**src/rtl/ir_nec_pkg.sv**
```systemverilog
// Shared types and default timing for the NEC IR transmitter (cycle counts at 50 MHz).
package ir_nec_pkg;

  typedef enum logic [2:0] {
    ST_IDLE,
    ST_LEAD_LO,
    ST_LEAD_HI,
    ST_BIT_LO,
    ST_BIT_HI,
    ST_STOP_LO,
    ST_GAP
  } nec_state_e;

  localparam int FRAME_BITS      = 32;
  localparam int DEF_LEAD_LO     = 450000;
  localparam int DEF_LEAD_HI     = 225000;
  localparam int DEF_BIT_LO      = 28000;
  localparam int DEF_ZERO_HI     = 28000;
  localparam int DEF_ONE_HI      = 84500;
  localparam int DEF_GAP_HI      = 2000000;
  localparam int DEF_CARRIER_DIV = 1316;
  localparam int DEF_CW          = 22;

endpackage

```
**src/rtl/ir_carrier_gen.sv**
```systemverilog
// 50%-duty carrier square wave; restarts with a high half-period whenever iEN rises.
module ir_carrier_gen #(
  parameter int DIV = 1316
) (
  input  logic iCLK,
  input  logic iRST_n,
  input  logic iEN,
  output logic oCARRIER
);

  localparam int HALF = DIV / 2;
  localparam int HW   = $clog2(HALF + 1);
  localparam logic [HW-1:0] HALF_END = HW'(HALF - 1);

  logic [HW-1:0] cnt;

  // Held in the restart condition while disabled so the next burst opens high.
  always_ff @(posedge iCLK or negedge iRST_n) begin
    if (!iRST_n) begin
      cnt      <= '0;
      oCARRIER <= 1'b1;
    end else if (!iEN) begin
      cnt      <= '0;
      oCARRIER <= 1'b1;
    end else if (cnt == HALF_END) begin
      cnt      <= '0;
      oCARRIER <= ~oCARRIER;
    end else begin
      cnt <= cnt + 1'b1;
    end
  end

endmodule

```
**src/rtl/ir_nec_transmit.sv**
```systemverilog
// NEC IR frame transmitter: leader, 32 LSB-first data bits, stop burst, idle gap.
// Define IR_CARRIER_EN to modulate oIR_LED with the 38 kHz carrier during bursts.
module ir_nec_transmit
  import ir_nec_pkg::*;
#(
`ifdef IR_CARRIER_EN
  parameter int CARRIER_DIV = DEF_CARRIER_DIV,
`endif
  parameter int LEAD_LO = DEF_LEAD_LO,
  parameter int LEAD_HI = DEF_LEAD_HI,
  parameter int BIT_LO  = DEF_BIT_LO,
  parameter int ZERO_HI = DEF_ZERO_HI,
  parameter int ONE_HI  = DEF_ONE_HI,
  parameter int GAP_HI  = DEF_GAP_HI,
  parameter int CW      = DEF_CW
) (
  input  logic        iCLK,
  input  logic        iRST_n,
  input  logic        iSTART,
  input  logic [15:0] iCUSTOM,
  input  logic [7:0]  iKEY,
  output logic        oBUSY,
  output logic        oDONE,
  output logic        oIRDA,
  output logic        oIR_LED
);

  localparam int IW = $clog2(FRAME_BITS);

  localparam logic [CW-1:0] LEAD_LO_END = CW'(LEAD_LO - 1);
  localparam logic [CW-1:0] LEAD_HI_END = CW'(LEAD_HI - 1);
  localparam logic [CW-1:0] BIT_LO_END  = CW'(BIT_LO - 1);
  localparam logic [CW-1:0] ZERO_HI_END = CW'(ZERO_HI - 1);
  localparam logic [CW-1:0] ONE_HI_END  = CW'(ONE_HI - 1);
  localparam logic [CW-1:0] GAP_HI_END  = CW'(GAP_HI - 1);
  localparam logic [IW-1:0] LAST_IDX    = IW'(FRAME_BITS - 1);

  nec_state_e            state;
  logic [CW-1:0]         cnt;
  logic [IW-1:0]         idx;
  logic [FRAME_BITS-1:0] frame;
  logic                  irda;
  logic                  burst;
  logic                  busy;
  logic                  done;

  // Every phase: counter starts at 0 on entry, the phase ends on the edge where cnt hits N-1.
  // burst is kept as its own register so the LED path is never a decode of irda.
  always_ff @(posedge iCLK or negedge iRST_n) begin
    if (!iRST_n) begin
      state <= ST_IDLE;
      cnt   <= '0;
      idx   <= '0;
      frame <= '0;
      irda  <= 1'b1;
      burst <= 1'b0;
      busy  <= 1'b0;
      done  <= 1'b0;
    end else begin
      done <= 1'b0;
      case (state)
        ST_IDLE: begin
          if (iSTART) begin
            frame <= {~iKEY, iKEY, iCUSTOM};
            idx   <= '0;
            cnt   <= '0;
            irda  <= 1'b0;
            burst <= 1'b1;
            busy  <= 1'b1;
            state <= ST_LEAD_LO;
          end
        end
        ST_LEAD_LO: begin
          if (cnt == LEAD_LO_END) begin
            cnt   <= '0;
            irda  <= 1'b1;
            burst <= 1'b0;
            state <= ST_LEAD_HI;
          end else begin
            cnt <= cnt + 1'b1;
          end
        end
        ST_LEAD_HI: begin
          if (cnt == LEAD_HI_END) begin
            cnt   <= '0;
            irda  <= 1'b0;
            burst <= 1'b1;
            state <= ST_BIT_LO;
          end else begin
            cnt <= cnt + 1'b1;
          end
        end
        ST_BIT_LO: begin
          if (cnt == BIT_LO_END) begin
            cnt   <= '0;
            irda  <= 1'b1;
            burst <= 1'b0;
            state <= ST_BIT_HI;
          end else begin
            cnt <= cnt + 1'b1;
          end
        end
        ST_BIT_HI: begin
          if (cnt == (frame[idx] ? ONE_HI_END : ZERO_HI_END)) begin
            cnt   <= '0;
            irda  <= 1'b0;
            burst <= 1'b1;
            if (idx == LAST_IDX) begin
              state <= ST_STOP_LO;
            end else begin
              idx   <= idx + 1'b1;
              state <= ST_BIT_LO;
            end
          end else begin
            cnt <= cnt + 1'b1;
          end
        end
        ST_STOP_LO: begin
          if (cnt == BIT_LO_END) begin
            cnt   <= '0;
            irda  <= 1'b1;
            burst <= 1'b0;
            state <= ST_GAP;
          end else begin
            cnt <= cnt + 1'b1;
          end
        end
        ST_GAP: begin
          if (cnt == GAP_HI_END) begin
            cnt   <= '0;
            idx   <= '0;
            busy  <= 1'b0;
            done  <= 1'b1;
            state <= ST_IDLE;
          end else begin
            cnt <= cnt + 1'b1;
          end
        end
        default: begin
          cnt   <= '0;
          irda  <= 1'b1;
          burst <= 1'b0;
          busy  <= 1'b0;
          state <= ST_IDLE;
        end
      endcase
    end
  end

  assign oIRDA = irda;
  assign oBUSY = busy;
  assign oDONE = done;

`ifdef IR_CARRIER_EN
  logic carrier;

  ir_carrier_gen #(
    .DIV(CARRIER_DIV)
  ) u_carrier (
    .iCLK    (iCLK),
    .iRST_n  (iRST_n),
    .iEN     (burst),
    .oCARRIER(carrier)
  );

  assign oIR_LED = burst & carrier;
`else
  assign oIR_LED = burst;
`endif

endmodule

```
**config.mk**
```make
export PLATFORM = asap7
export DESIGN_NAME = ir_nec_transmit
export DESIGN_NICKNAME = d
export VERILOG_FILES = /design/src/rtl/ir_nec_pkg.sv /design/src/rtl/ir_carrier_gen.sv /design/src/rtl/ir_nec_transmit.sv
export SDC_FILE = /design/constraint.sdc
export NUM_CORES = 1
export LEC_CHECK = 0
export BUFFER_PORTS_ARGS = -buffer_cell BUFx4_ASAP7_75t_R
export CORE_MARGIN = 1
export CORE_UTILIZATION = 65
export CORNER = WC
export DETAILED_ROUTE_END_ITERATION = 8
export PLACE_DENSITY_LB_ADDON = 0.25
export RECOVER_POWER = 50
export SYNTH_ARGS = -nofsm -noshare
export SYNTH_HDL_FRONTEND = slang
export SYNTH_SLANG_ARGS = --single-unit
export TNS_END_PERCENT = 100
```
**constraint.sdc**
```tcl
# times in ps, capacitances in fF
create_clock -name iCLK -period 1390 [get_ports iCLK]
set_clock_uncertainty 15 [all_clocks]
set_input_delay 139 -clock iCLK [delete_from_list [all_inputs] [get_ports iCLK]]
set_output_delay 139 -clock iCLK [all_outputs]
set_load 0.5 [all_outputs]
```
* After elaboration in Yosys (flattened, before gate mapping)
Cells that the tools add are included.
** Word-level totals
- Flip-flop bits (word level) :: 66
- Input port bits :: 27
- Output and inout bits :: 4
** Operators by class
- Add/sub/neg operators :: 2
- Magnitude comparators :: 1
- Equality and inequality tests :: 21
- Mux-type cells :: 40
- Bitwise operators :: 3
- Reduce and logical (&&, ||, !) cells :: 9
** Operators with widths (number)
- $mux W22 :: 6
- $pmux W22 S6 :: 1
- $mux W3 :: 8
- $add A22 B1 Y22 const B :: 1
- $eq A22 B15 Y1 const B :: 1
- $eq A22 B17 Y1 :: 1
- $eq A22 B18 Y1 const B :: 1
- $eq A22 B19 Y1 const B :: 1
- $eq A22 B21 Y1 const B :: 1
- $pmux W3 S7 :: 1
- $mux W5 :: 4
- $mux W17 :: 1
- $ne A2 B2 Y1 const B :: 8
- $pmux W5 S3 :: 1
- $mux W1 :: 14
- $pmux W1 S6 :: 2
- $eq A3 B3 Y1 const B :: 3
- $not A8 Y8 :: 1
- $reduce_and A7 Y1 :: 1
- $eq A3 B2 Y1 const B :: 2
- $lt A5 B6 Y1 const B :: 1
- $reduce_and A6 Y1 :: 1
- $add A5 B1 Y5 const B :: 1
- $bmux W1 S5 :: 1
- other kinds (12) :: 13

* Logic depth before layout (Yosys ltp)
Gate-level depths: netlist of the first run.
- Depth in word-level cells :: 6
- Depth in mapped cells :: 11
- Depth with buffers taken out :: 8

* Worst setup path before layout of the first run
Ideal clock, no wire load.
- Kind :: flip-flop to flip-flop
- Start :: register cnt[2]
- End :: register cnt[20]
- Arrival :: 560.7 ps
- Slack :: 781.9 ps
- Stages on the path, launching flop included :: 10
- Path buffers :: 1
- Clock period less this slack :: 608.1 ps
- Cells stage by stage :: DFFASRHQNx1 -> OR5x2 -> OR2x2 -> OR4x1 -> OR3x2 -> OR2x2 -> OR3x1 -> NAND2x1 -> OA211x2 -> BUFx6f
** On the way
- Word-level cells in the longest chain between the ends :: 3
- Elaborated cells between the ends (all ways) :: 12
- Classes of those cells :: add/sub (1); eq/ne (5); mux (6)
** RTL lines
- from (decl) :: line ir_nec_transmit.sv:39 : logic [CW-1:0] cnt;
- from (signal assigned) :: line ir_nec_transmit.sv:80 : cnt <= cnt + 1'b1;
- from (signal assigned) :: line ir_nec_transmit.sv:90 : cnt <= cnt + 1'b1;
- from (signal assigned) :: line ir_nec_transmit.sv:100 : cnt <= cnt + 1'b1;
- $add A22 B1 Y22 (tied with other cells)
- $mux W22, on equally long branches
- $pmux W22 S6 * :: line ir_nec_transmit.sv:61 : case (state)
Mark *: on every way between the ends. The rest lies on a longest branch, timed or not.
A chain may end at the register's enable or synchronous reset.

* Final worst setup path of the first run
- Start :: register idx[0]
- End :: register state[0]
** On the way
- Word-level cells in the longest chain between the ends :: 6
** RTL lines
- from (decl) :: line ir_nec_transmit.sv:40 : logic [IW-1:0] idx;
- from (signal assigned) :: line ir_nec_transmit.sv:111 : idx <= idx + 1'b1;
- $bmux W1 S5 :: line ir_nec_transmit.sv:104 : if (cnt == (frame[idx] ? ONE_HI_END : ZERO_HI_END)) begin
- $mux W1 (not written as such) :: line ir_nec_transmit.sv:104
- $mux W17 :: line ir_nec_transmit.sv:104
- $eq A22 B17 Y1 :: line ir_nec_transmit.sv:104
- $ne A2 B2 Y1 (no line)
- $reduce_and A7 Y1 (no line)
- to (signal assigned) :: line ir_nec_transmit.sv:98 : state <= ST_BIT_HI;
- to (signal assigned) :: line ir_nec_transmit.sv:109 : state <= ST_STOP_LO;
- to (signal assigned) :: line ir_nec_transmit.sv:112 : state <= ST_BIT_LO;
- to (decl) :: line ir_nec_transmit.sv:38 : nec_state_e state;
No other way between the ends. The select of a mux whose other input is x is not followed.

==> impl_metrics.toml, run 1 <==
[run_status]
violations = "slew limit"
status = "complete, but fails checks"

[cts]
htree_num_levels = 3
cts_tree = "built"
clockBufferDepth = 2
ctsHoldBuffers = 0
root_buffer = "BUFx2"
clk_latency_ps = 97
clock_sinks = 66
cts_setup_buffers = 0
path_clk_slew_ps = 58
cts_buffers = 9
cts_resized = 0

[placed_design]
numPortBuffers = 30
dp_slack_ps = 655
place_congestion = 0.568
dp_hpwl_um = 859

[drt]
m3WireLength_um = 564
drt-initial-drc-count = 172
wl_m2_um = 420
num_vias = 4464
dr_wl_m4_um = 147
ant_nets = 0
routed_via_density = 7.53
wl_per_cell_um = 1.95
top_layer = "M5"
drt_wl_total_um = 1160
drcViolationCount = 0
detail_route.first_pass.iterations = 4

[grt]
grt_pass1_vias = 4080
grt_start_max_net_pins = 67
gr-total-overflow = 0
grt_pass1_wl_um = 1910
grtUsageTotal = 0.107

[setup_path]
path_max_fanout = 19
endpoint_kind = "flop"
critical_path_class = "flop to flop"
crit_arrival_ps = 807
crit_top_cell = "OA211x2"
critPathLaunchType = "flop"
max_stage_delay_ps = 144
critical-path-top-delay-family = "compound AO/OA/AOI/OAI gates"
crit_required_ps = 1442
path_cells = "BUFx2 > NAND2x1 > OA211x2 > OR3x1 > AOI221x1 > OA211x2 > OA31x2 > AND3x1 > OA21x2"
cp_slowest_cell = "DFFASRHQNx1"
cp_num_buf_inv = 1

[synth]
syn_inst = 440
avgSynthCellArea_um2 = 0.136
netlist_area_um2 = 60.0
synth_warnings = 1
synth_cell_type_count = 37
yosys_register_bits = 66
synth_area_leaders = "DFFASRHQNx1 (42%), AO21x1 (6.9%), NAND2x1 (4.8%), AND2x2 (3.8%), NOR2x1 (3.8%)"
synth_top_area_share = 0.417
seq_area_frac_synth = 0.417
yosys.area.top_type = "DFFASRHQNx1"

[cells_and_area]
final_cell_mix = "DFFASRHQNx1 (66), TIEHIx1 (66), INVx1 (48)"
nets = 545
drive_gt1_frac = 0.224
antenna_cells = 0
areaGrowthSynthToFinish_pct = 11.8
n_fill_cell = 476

[hold_path]
min_path_type = "primary input to flop"

[floorplan]
start_util = 0.664
io_pins = 31
coreArea_um2 = 90.3
dieArea_um2 = 135
die_width_um = 11.6
fp.dieH_um = 11.6
row_count = 35

[sta]
maxSlewHeadroom = -0.376
setup-violations-final = 0
rsz0062_at_grt = "no"
hold_viol_final = 0
max_freq_ghz = 1.32
tns_ps = 0
fin_hold_ws_ps = 58.0
fin_crit_sh = 0.543
slew_violations = 67
fin_ws_ps = 635
worst_pin_slew_ps = 440
post-route-min-period_ps = 755

[pwr]
p_leak_nw = 753
power_density_nw_per_um2 = 922
irDropWorstVdd_mv = 0.396

[flow_run]
drv_cap = 0
[worst reg2reg max path, stage by stage, from the launching register on]
cell and delay (ps):
DFFASRHQNx1 144, BUFx2 97, NAND2x1 26, OA211x2 55, OR3x1 49, AOI221x1 40, OA211x2 62, OA31x2 98
AND3x1 92, OA21x2 48
[registers in the layout, summed over array words and instances, names as in the netlist]
name / count
idx: 5
oIR_LED: 1
oBUSY: 1
state: 3
oDONE: 1
frame: 32
cnt: 22
oIRDA: 1
[logic make-up (layout without fill, tap and decap cells)]
family,count (synthesis),after routing,synth area share
other,1,66,0.000730
xor gates and xnor gates,3,3,0.00803
and+or+nand+nor,169,169,0.261
buffers and inverters,79,97,0.0759
AOI/OAI and AO/OA,122,122,0.237
DFF,66,66,0.417
[stage by stage]
stage / util / std cells / area [um^2] / power, W
detailed placement: 0.727 / 577 / 65.7 / 0.0000360
global placement: 0.727 / 577 / 65.7 / 0.0000360
global route: 0.742 / 593 / 67.0 / 0.0000636
CTS: 0.742 / 593 / 67.1 / 0.0000617
finish: 0.742 / 593 / 67.0 / 0.0000618
floorplan: - / 505 / 62.8 / 0.0000336
[power by group]
part | switching [W] | internal, W
Sequential | 0 | 0.0000308
Combinational | 0.00000223 | 0.00000129
Clock | 0.0000171 | 0.00000963
[synthesized netlist by cell type, drive strengths merged]
cell	n
AND2	26
AND3	17
AND4	3
AND5	5
AO21	47
AO22	3
AO221	2
AO32	7
AOI21	10
AOI211	2
AOI22	13
AOI221	6
BUF	31
DFFASRHQN	66
INV	48
NAND2	33
NOR2	27
NOR3	2
OA21	8
OA211	11
OA31	3
OAI21	9
OAI22	1
OR2	12
OR3	27
OR4	9
OR5	8
TIEHI	1
XNOR2	2
XOR2	1
[final timing paths]
kind / startpoint / end / slack, ps / cells after the start
setup reg to reg: idx[0] / state[0] / 635 / 9
max in group asynchronous: iRST_n / oIRDA / 1070 / 1
min in group asynchronous: iRST_n / cnt[12] / 120 / 1
setup / recovery: idx[0] / state[0] / 635 / 9
hold / removal: iCUSTOM[8] / frame[8] / 58 / 2
hold reg to reg: frame[23] / frame[23] / 67 / 1
[cell type report]
cell class / count / area, um^2 / share of cell area
Clock inverter: 5 / 0.452 / 0.00674
Clock buffer: 11 / 0.933 / 0.0139
Timing Repair Buffer: 33 / 3.25 / 0.0485
Tie cell: 66 / 2.89 / 0.0431
Multi-Input combinational cell: 294 / 30.3 / 0.453
Inverter: 48 / 2.10 / 0.0313
Tap cell: 70 / 2.04 / 0.0305
Sequential cell: 66 / 25.0 / 0.373
[per-layer routing]
layer / track usage / vias up
M7: 0 / -
M6: 0 / 0
M5: 0.0257 / 0
M2: 0.266 / 2452
M4: 0.0222 / 24
M1: - / 1627
M3: 0.211 / 361
Power figures use the tool's default switching activity.
==> run 2, diff against run 1 <==
- CORE_UTILIZATION: 65 -> 55
- clock period: 1390 -> 670 ps (I/O delays scaled with it)
==> impl_metrics.toml, run 2 (synthesis gave the netlist of run 1 again) <==
[drt]
drt_wl_total_um = 1230
drt-initial-drc-count = 107
wl_per_cell_um = 1.91
ant_nets = 0
detail_route.first_pass.iterations = 4
drcViolationCount = 0
num_vias = 4588
routed_via_density = 7.14

[hold_path]
hold_depth = 3
min_path_type = "primary input to flop"

[placed_design]
dp_slack_ps = 35.1
dp_hpwl_um = 898
place_congestion = 0.628
placed_cell_area_um2 = 67.0
numPortBuffers = 30

[cells_and_area]
reg_top3 = "frame x32, cnt x22, idx x5"
multi_input_area_um2 = 30.3
final_cell_mix = "DFFASRHQNx1 (66), TIEHIx1 (66), BUFx2 (56)"
antenna_cells = 0
register_area_um2 = 25.0
nets = 589
largest_register_ffs = 32
areaGrowthSynthToFinish_pct = 17.6
drive_gt1_frac = 0.284
n_fill_cell = 547
postLayoutCellArea_um2 = 70.5
regMostFlops = "frame"

[cts]
cts_buffers = 9
cts_setup_buffers = 0
cts_resized = 0
clock_sinks = 66
path_clk_slew_ps = 58
clockBufferDepth = 2
ctsHoldBuffers = 27
clk_latency_ps = 100
cts_tree = "built"
root_buffer = "BUFx2"
htree_num_levels = 3

[sta]
worst_pin_slew_ps = 225
fin_crit_sh = 0.972
fin_ws_ps = 19.1
rsz0062_at_grt = "no"
fin_hold_ws_ps = 10.2
setup-violations-final = 0
post-route-min-period_ps = 651
slew_violations = 0
max_freq_ghz = 1.54
hold_viol_final = 0
tns_ps = 0
maxSlewHeadroom = 0.297

[grt]
grt_pass1_vias = 4251
grtUsageTotal = 0.103
grt_pass1_wl_um = 2050
grt_start_max_net_pins = 33
gr-total-overflow = 0

[floorplan]
dieArea_um2 = 155
die_width_um = 12.4
fp.dieH_um = 12.4
row_count = 38
start_util = 0.564
io_pins = 31
coreArea_um2 = 106

[run_status]
status = "completed"

[pwr]
irDropWorstVdd_mv = 0.959
power_density_nw_per_um2 = 1830
p_leak_nw = 814

[setup_path]
crit_required_ps = 725
critical_path_class = "flop to flop"
path_max_fanout = 7
ff2ff_path_depth = 8
crit_arrival_ps = 706
critPathLaunchType = "flop"
endpoint_kind = "flop"

[flow_run]
drv_cap = 0
-- run 2: final timing paths --
| kind | from | endpoint | slack [ps] |
|---|---|---|---|
| max in group asynchronous | iRST_n | cnt[11] | 446 |
| min in group asynchronous | iRST_n | oIR_LED | 18 |
| setup / recovery | cnt[2] | cnt[21] | 19 |
| setup reg to reg | cnt[2] | cnt[21] | 19 |
| hold reg to reg | frame[28] | frame[28] | 68 |
| hold / removal | iCUSTOM[12] | frame[12] | 10 |
-- run 2: routing by layer --
layer,part of all wire,wire [um],GRT usage,up-vias
M7,0,0,0,-
M6,0,0,0,0
M5,0.028,34,0.0354,0
M4,0.12,144,0.0245,31
M3,0.48,591,0.197,338
M2,0.37,455,0.253,2504
M1,-,-,-,1715
-- run 2: stage by stage --
| step | total power [W] | utilization | instances |
|---|---|---|---|
| after floorplan | 0.0000690 | - | 505 |
| after global placement | 0.0000740 | 0.630 | 598 |
| after detailed placement | 0.0000741 | 0.630 | 598 |
| after CTS | 0.000130 | 0.662 | 641 |
| after global routing | 0.000134 | 0.663 | 643 |
| final | 0.000129 | 0.663 | 643 |
-- run 2: final cells by class --
type / instances / share of cell area
Clock buffer: 11 / 0.0132
Tie cell: 66 / 0.0410
Clock inverter: 5 / 0.00641
Multi-Input combinational cell: 294 / 0.430
Sequential cell: 66 / 0.355
Inverter: 48 / 0.0298
Tap cell: 76 / 0.0314
Timing Repair Buffer: 77 / 0.0929
-- run 2: power by group --
part	switching, W	total, W	internal [W]
registers	0	0.0000639	0.0000637
clock network	0.0000350	0.0000549	0.0000199
logic	0.00000526	0.0000103	0.00000444
total	0.0000402	0.000129	0.0000881
-- run 2: worst max-delay path, cell delays in order (launching register included) --
cell,delay [ps]
DFFASRHQNx1,136
OR5x2,104
OR2x2,51
OR4x1,71
OR3x2,72
OR2x2,44
OR4x1,66
XNOR2x2,48
NOR2x2,14
==> run 3, diff against run 2 <==
- ABC_AREA: not set -> 1
- CORE_UTILIZATION: 55 -> 56
- PLACE_DENSITY: not set -> 0.79
- PLACE_DENSITY_LB_ADDON: 0.25 -> not set
==> impl_metrics.toml, run 3 <==
[grt]
grt_pass1_vias = 4987
grtUsageTotal = 0.0983
grt_pass1_wl_um = 2270
grt_start_max_net_pins = 52
gr-total-overflow = 0

[setup_path]
crit_arrival_ps = 684
r2r_end = "state[1]"
crit_start = "idx[0]"
rr_startpoint = "idx[0]"
ff2ff_path_depth = 15
rrSetupSlack_ps = 33
critPathLaunchType = "flop"
critical_path_class = "flop to flop"
path_max_fanout = 23
crit_end = "state[1]"
crit_required_ps = 717
endpoint_kind = "flop"

[drt]
wl_per_cell_um = 1.79
detail_route.first_pass.iterations = 3
m3WireLength_um = 745
dr_wl_m4_um = 90
num_vias = 5106
drt-initial-drc-count = 106
ant_nets = 0
wl_m2_um = 480
drt_wl_total_um = 1360
drcViolationCount = 0
routed_via_density = 6.74

[sta]
max_freq_ghz = 1.57
hold_viol_final = 0
setup-violations-final = 0
rsz0062_at_grt = "no"
post-route-min-period_ps = 637
fin_crit_sh = 0.951
maxSlewHeadroom = -0.115
tns_ps = 0
worst_pin_slew_ps = 357
slew_violations = 52

[cts]
clockBufferDepth = 2
cts_tree = "built"
clk_latency_ps = 92
path_clk_slew_ps = 30
htree_num_levels = 3
root_buffer = "BUFx4"
cts_buffers = 9
clock_sinks = 66

[cells_and_area]
nets = 702
drive_gt1_frac = 0.152
n_fill_cell = 659
postLayoutCellArea_um2 = 79.9
multi_input_area_um2 = 39.4
final_common_cell = "INVx1"
antenna_cells = 0
final_cell_mix = "INVx1 (78), NOR2x1 (73), DFFASRHQNx1 (66), TIEHIx1 (66), NAND2x1 (63)"
largest_register_ffs = 32
regMostFlops = "frame"
register_area_um2 = 25.0
areaGrowthSynthToFinish_pct = 12.1
reg_top3 = "frame x32, cnt x22, idx x5"

[synth]
synthFlopType = "DFFASRHQNx1"
synth-async-reset-ratio = 1.00
netlist_area_um2 = 71.3
netlist_top_cells_count = "INVx1 (78), NOR2x1 (73), DFFASRHQNx1 (66), NAND2x1 (63), OAI21x1 (60)"
synth_area_leaders = "DFFASRHQNx1 (35%), OAI21x1 (9.8%), NOR2x1 (9.0%), NAND2x1 (7.7%), AOI21x1 (6.9%)"
yosys.area.top_type = "DFFASRHQNx1"
yosysMostFrequentCell = "INVx1"
synth_cell_type_count = 28
yosys_register_bits = 66
synth_top_area_share = 0.351
synth_warnings = 1
avgSynthCellArea_um2 = 0.125
syn_inst = 572
seq_area_frac_synth = 0.351

[hold_path]
min_path_type = "primary input to flop"

[flow_run]
drv_cap = 0

[floorplan]
start_util = 0.574
die_width_um = 13.3
fp.dieH_um = 13.3
coreArea_um2 = 124
row_count = 41
dieArea_um2 = 177
io_pins = 31

[placed_design]
placed_cell_area_um2 = 77.5
place_congestion = 0.541
numPortBuffers = 30
dp_hpwl_um = 1040

[pwr]
p_leak_nw = 798
power_density_nw_per_um2 = 5610
irDropWorstVdd_mv = 4.83

[run_status]
status = "complete, but fails checks"
violations = "slew limit"
## run 3: changes by cell type after synthesis, moves of 12 or more
cell	change
NOR2x1	+47
NAND2x1	+30
AOI22x1	-13
AOI21x1	+32
OAI21x1	+51
NAND3x1	+12
AND3x1	+20
INVx1	+30
## run 3: per-stage QoR
step / hold slack (ps) / std cells / setup WS [ps] / total power [W] / util
4_1_cts: 0.991 / 755 / 25.3 / 0.000441 / 0.640
3_5_place_dp: 72.4 / 734 / 27.5 / 0.000383 / 0.624
5_1_grt: 9.31 / 758 / 6.36 / 0.000467 / 0.643
6_report: 15.9 / 758 / 33.0 / 0.000448 / 0.643
2_1_floorplan: 9.16 / 637 / 54.5 / 0.000368 / -
3_3_place_gp: 70.6 / 734 / 37.7 / 0.000378 / 0.624
## run 3: kinds of logic after synthesis
logic type / Yosys count / synth area share
other: 1 / 0.000613
AO/OA/AOI/OAI: 147 / 0.224
AND/OR/NAND/NOR: 246 / 0.324
XOR/XNOR: 2 / 0.00450
flip-flops: 66 / 0.351
buffers and inverters: 110 / 0.0965
## run 3: repair_timing
item / CTS / global route
endpoints found under the hold margin: 25 / 1
resized for setup: 0 / 2
hold buffers: 9 / 1
setup buffers: 0 / 2
endpoints found under the setup margin: 0 / 20
## run 3: how the worst min path moves through the flow
stage / endpoint / depth (start not counted) / start / slack (ps)
after floorplan: oIRDA / 0 / iRST_n / 9
after global placement: cnt[1] / 1 / cnt[1] / 71
after detailed placement: cnt[1] / 1 / cnt[1] / 72
after CTS: frame[23] / 3 / iKEY[7] / 1
after global routing: frame[30] / 3 / iKEY[6] / 9
final: frame[30] / 3 / iKEY[6] / 16
## run 3: layout make-up
type	instances	share of cell area
multi-input cells	395	0.493
flip-flops and latches	66	0.313
repair buffers	54	0.0631
inverters	83	0.0480
tie cells	66	0.0361
well taps	82	0.0299
clock buffers	12	0.0171
## run 3: worst max-delay path: stages (launching register included)
cell and delay, ps:
DFFASRHQNx1 98, BUFx8 66, INVx11 33, NOR2x1 40, AOI21x1 32, NAND3x1 31, INVx1 23, NOR2x1 19
OAI21x1 27, NAND2x1 26, OAI21x1 23, OAI21x1 30, NAND2x2 36, BUFx3 48, OAI21x1 22, NAND2x1 24
## run 3: metal layers
layer	global-route usage	part of all wire	up-vias
M3	0.220	0.55	257
M6	0	0	0
M1	-	-	2004
M4	0.0197	0.066	37
M7	0	0	-
M5	0.0318	0.029	0
M2	0.206	0.35	2808
## run 3: report_power, final
| group | switching (W) | leakage (nW) | internal, W |
|---|---|---|---|
| sequential | 0.0000251 | 142 | 0.000117 |
| clock | 0.0000294 | 23.3 | 0.0000288 |
| combinational | 0.000150 | 633 | 0.0000974 |
| total | 0.000205 | 798 | 0.000243 |
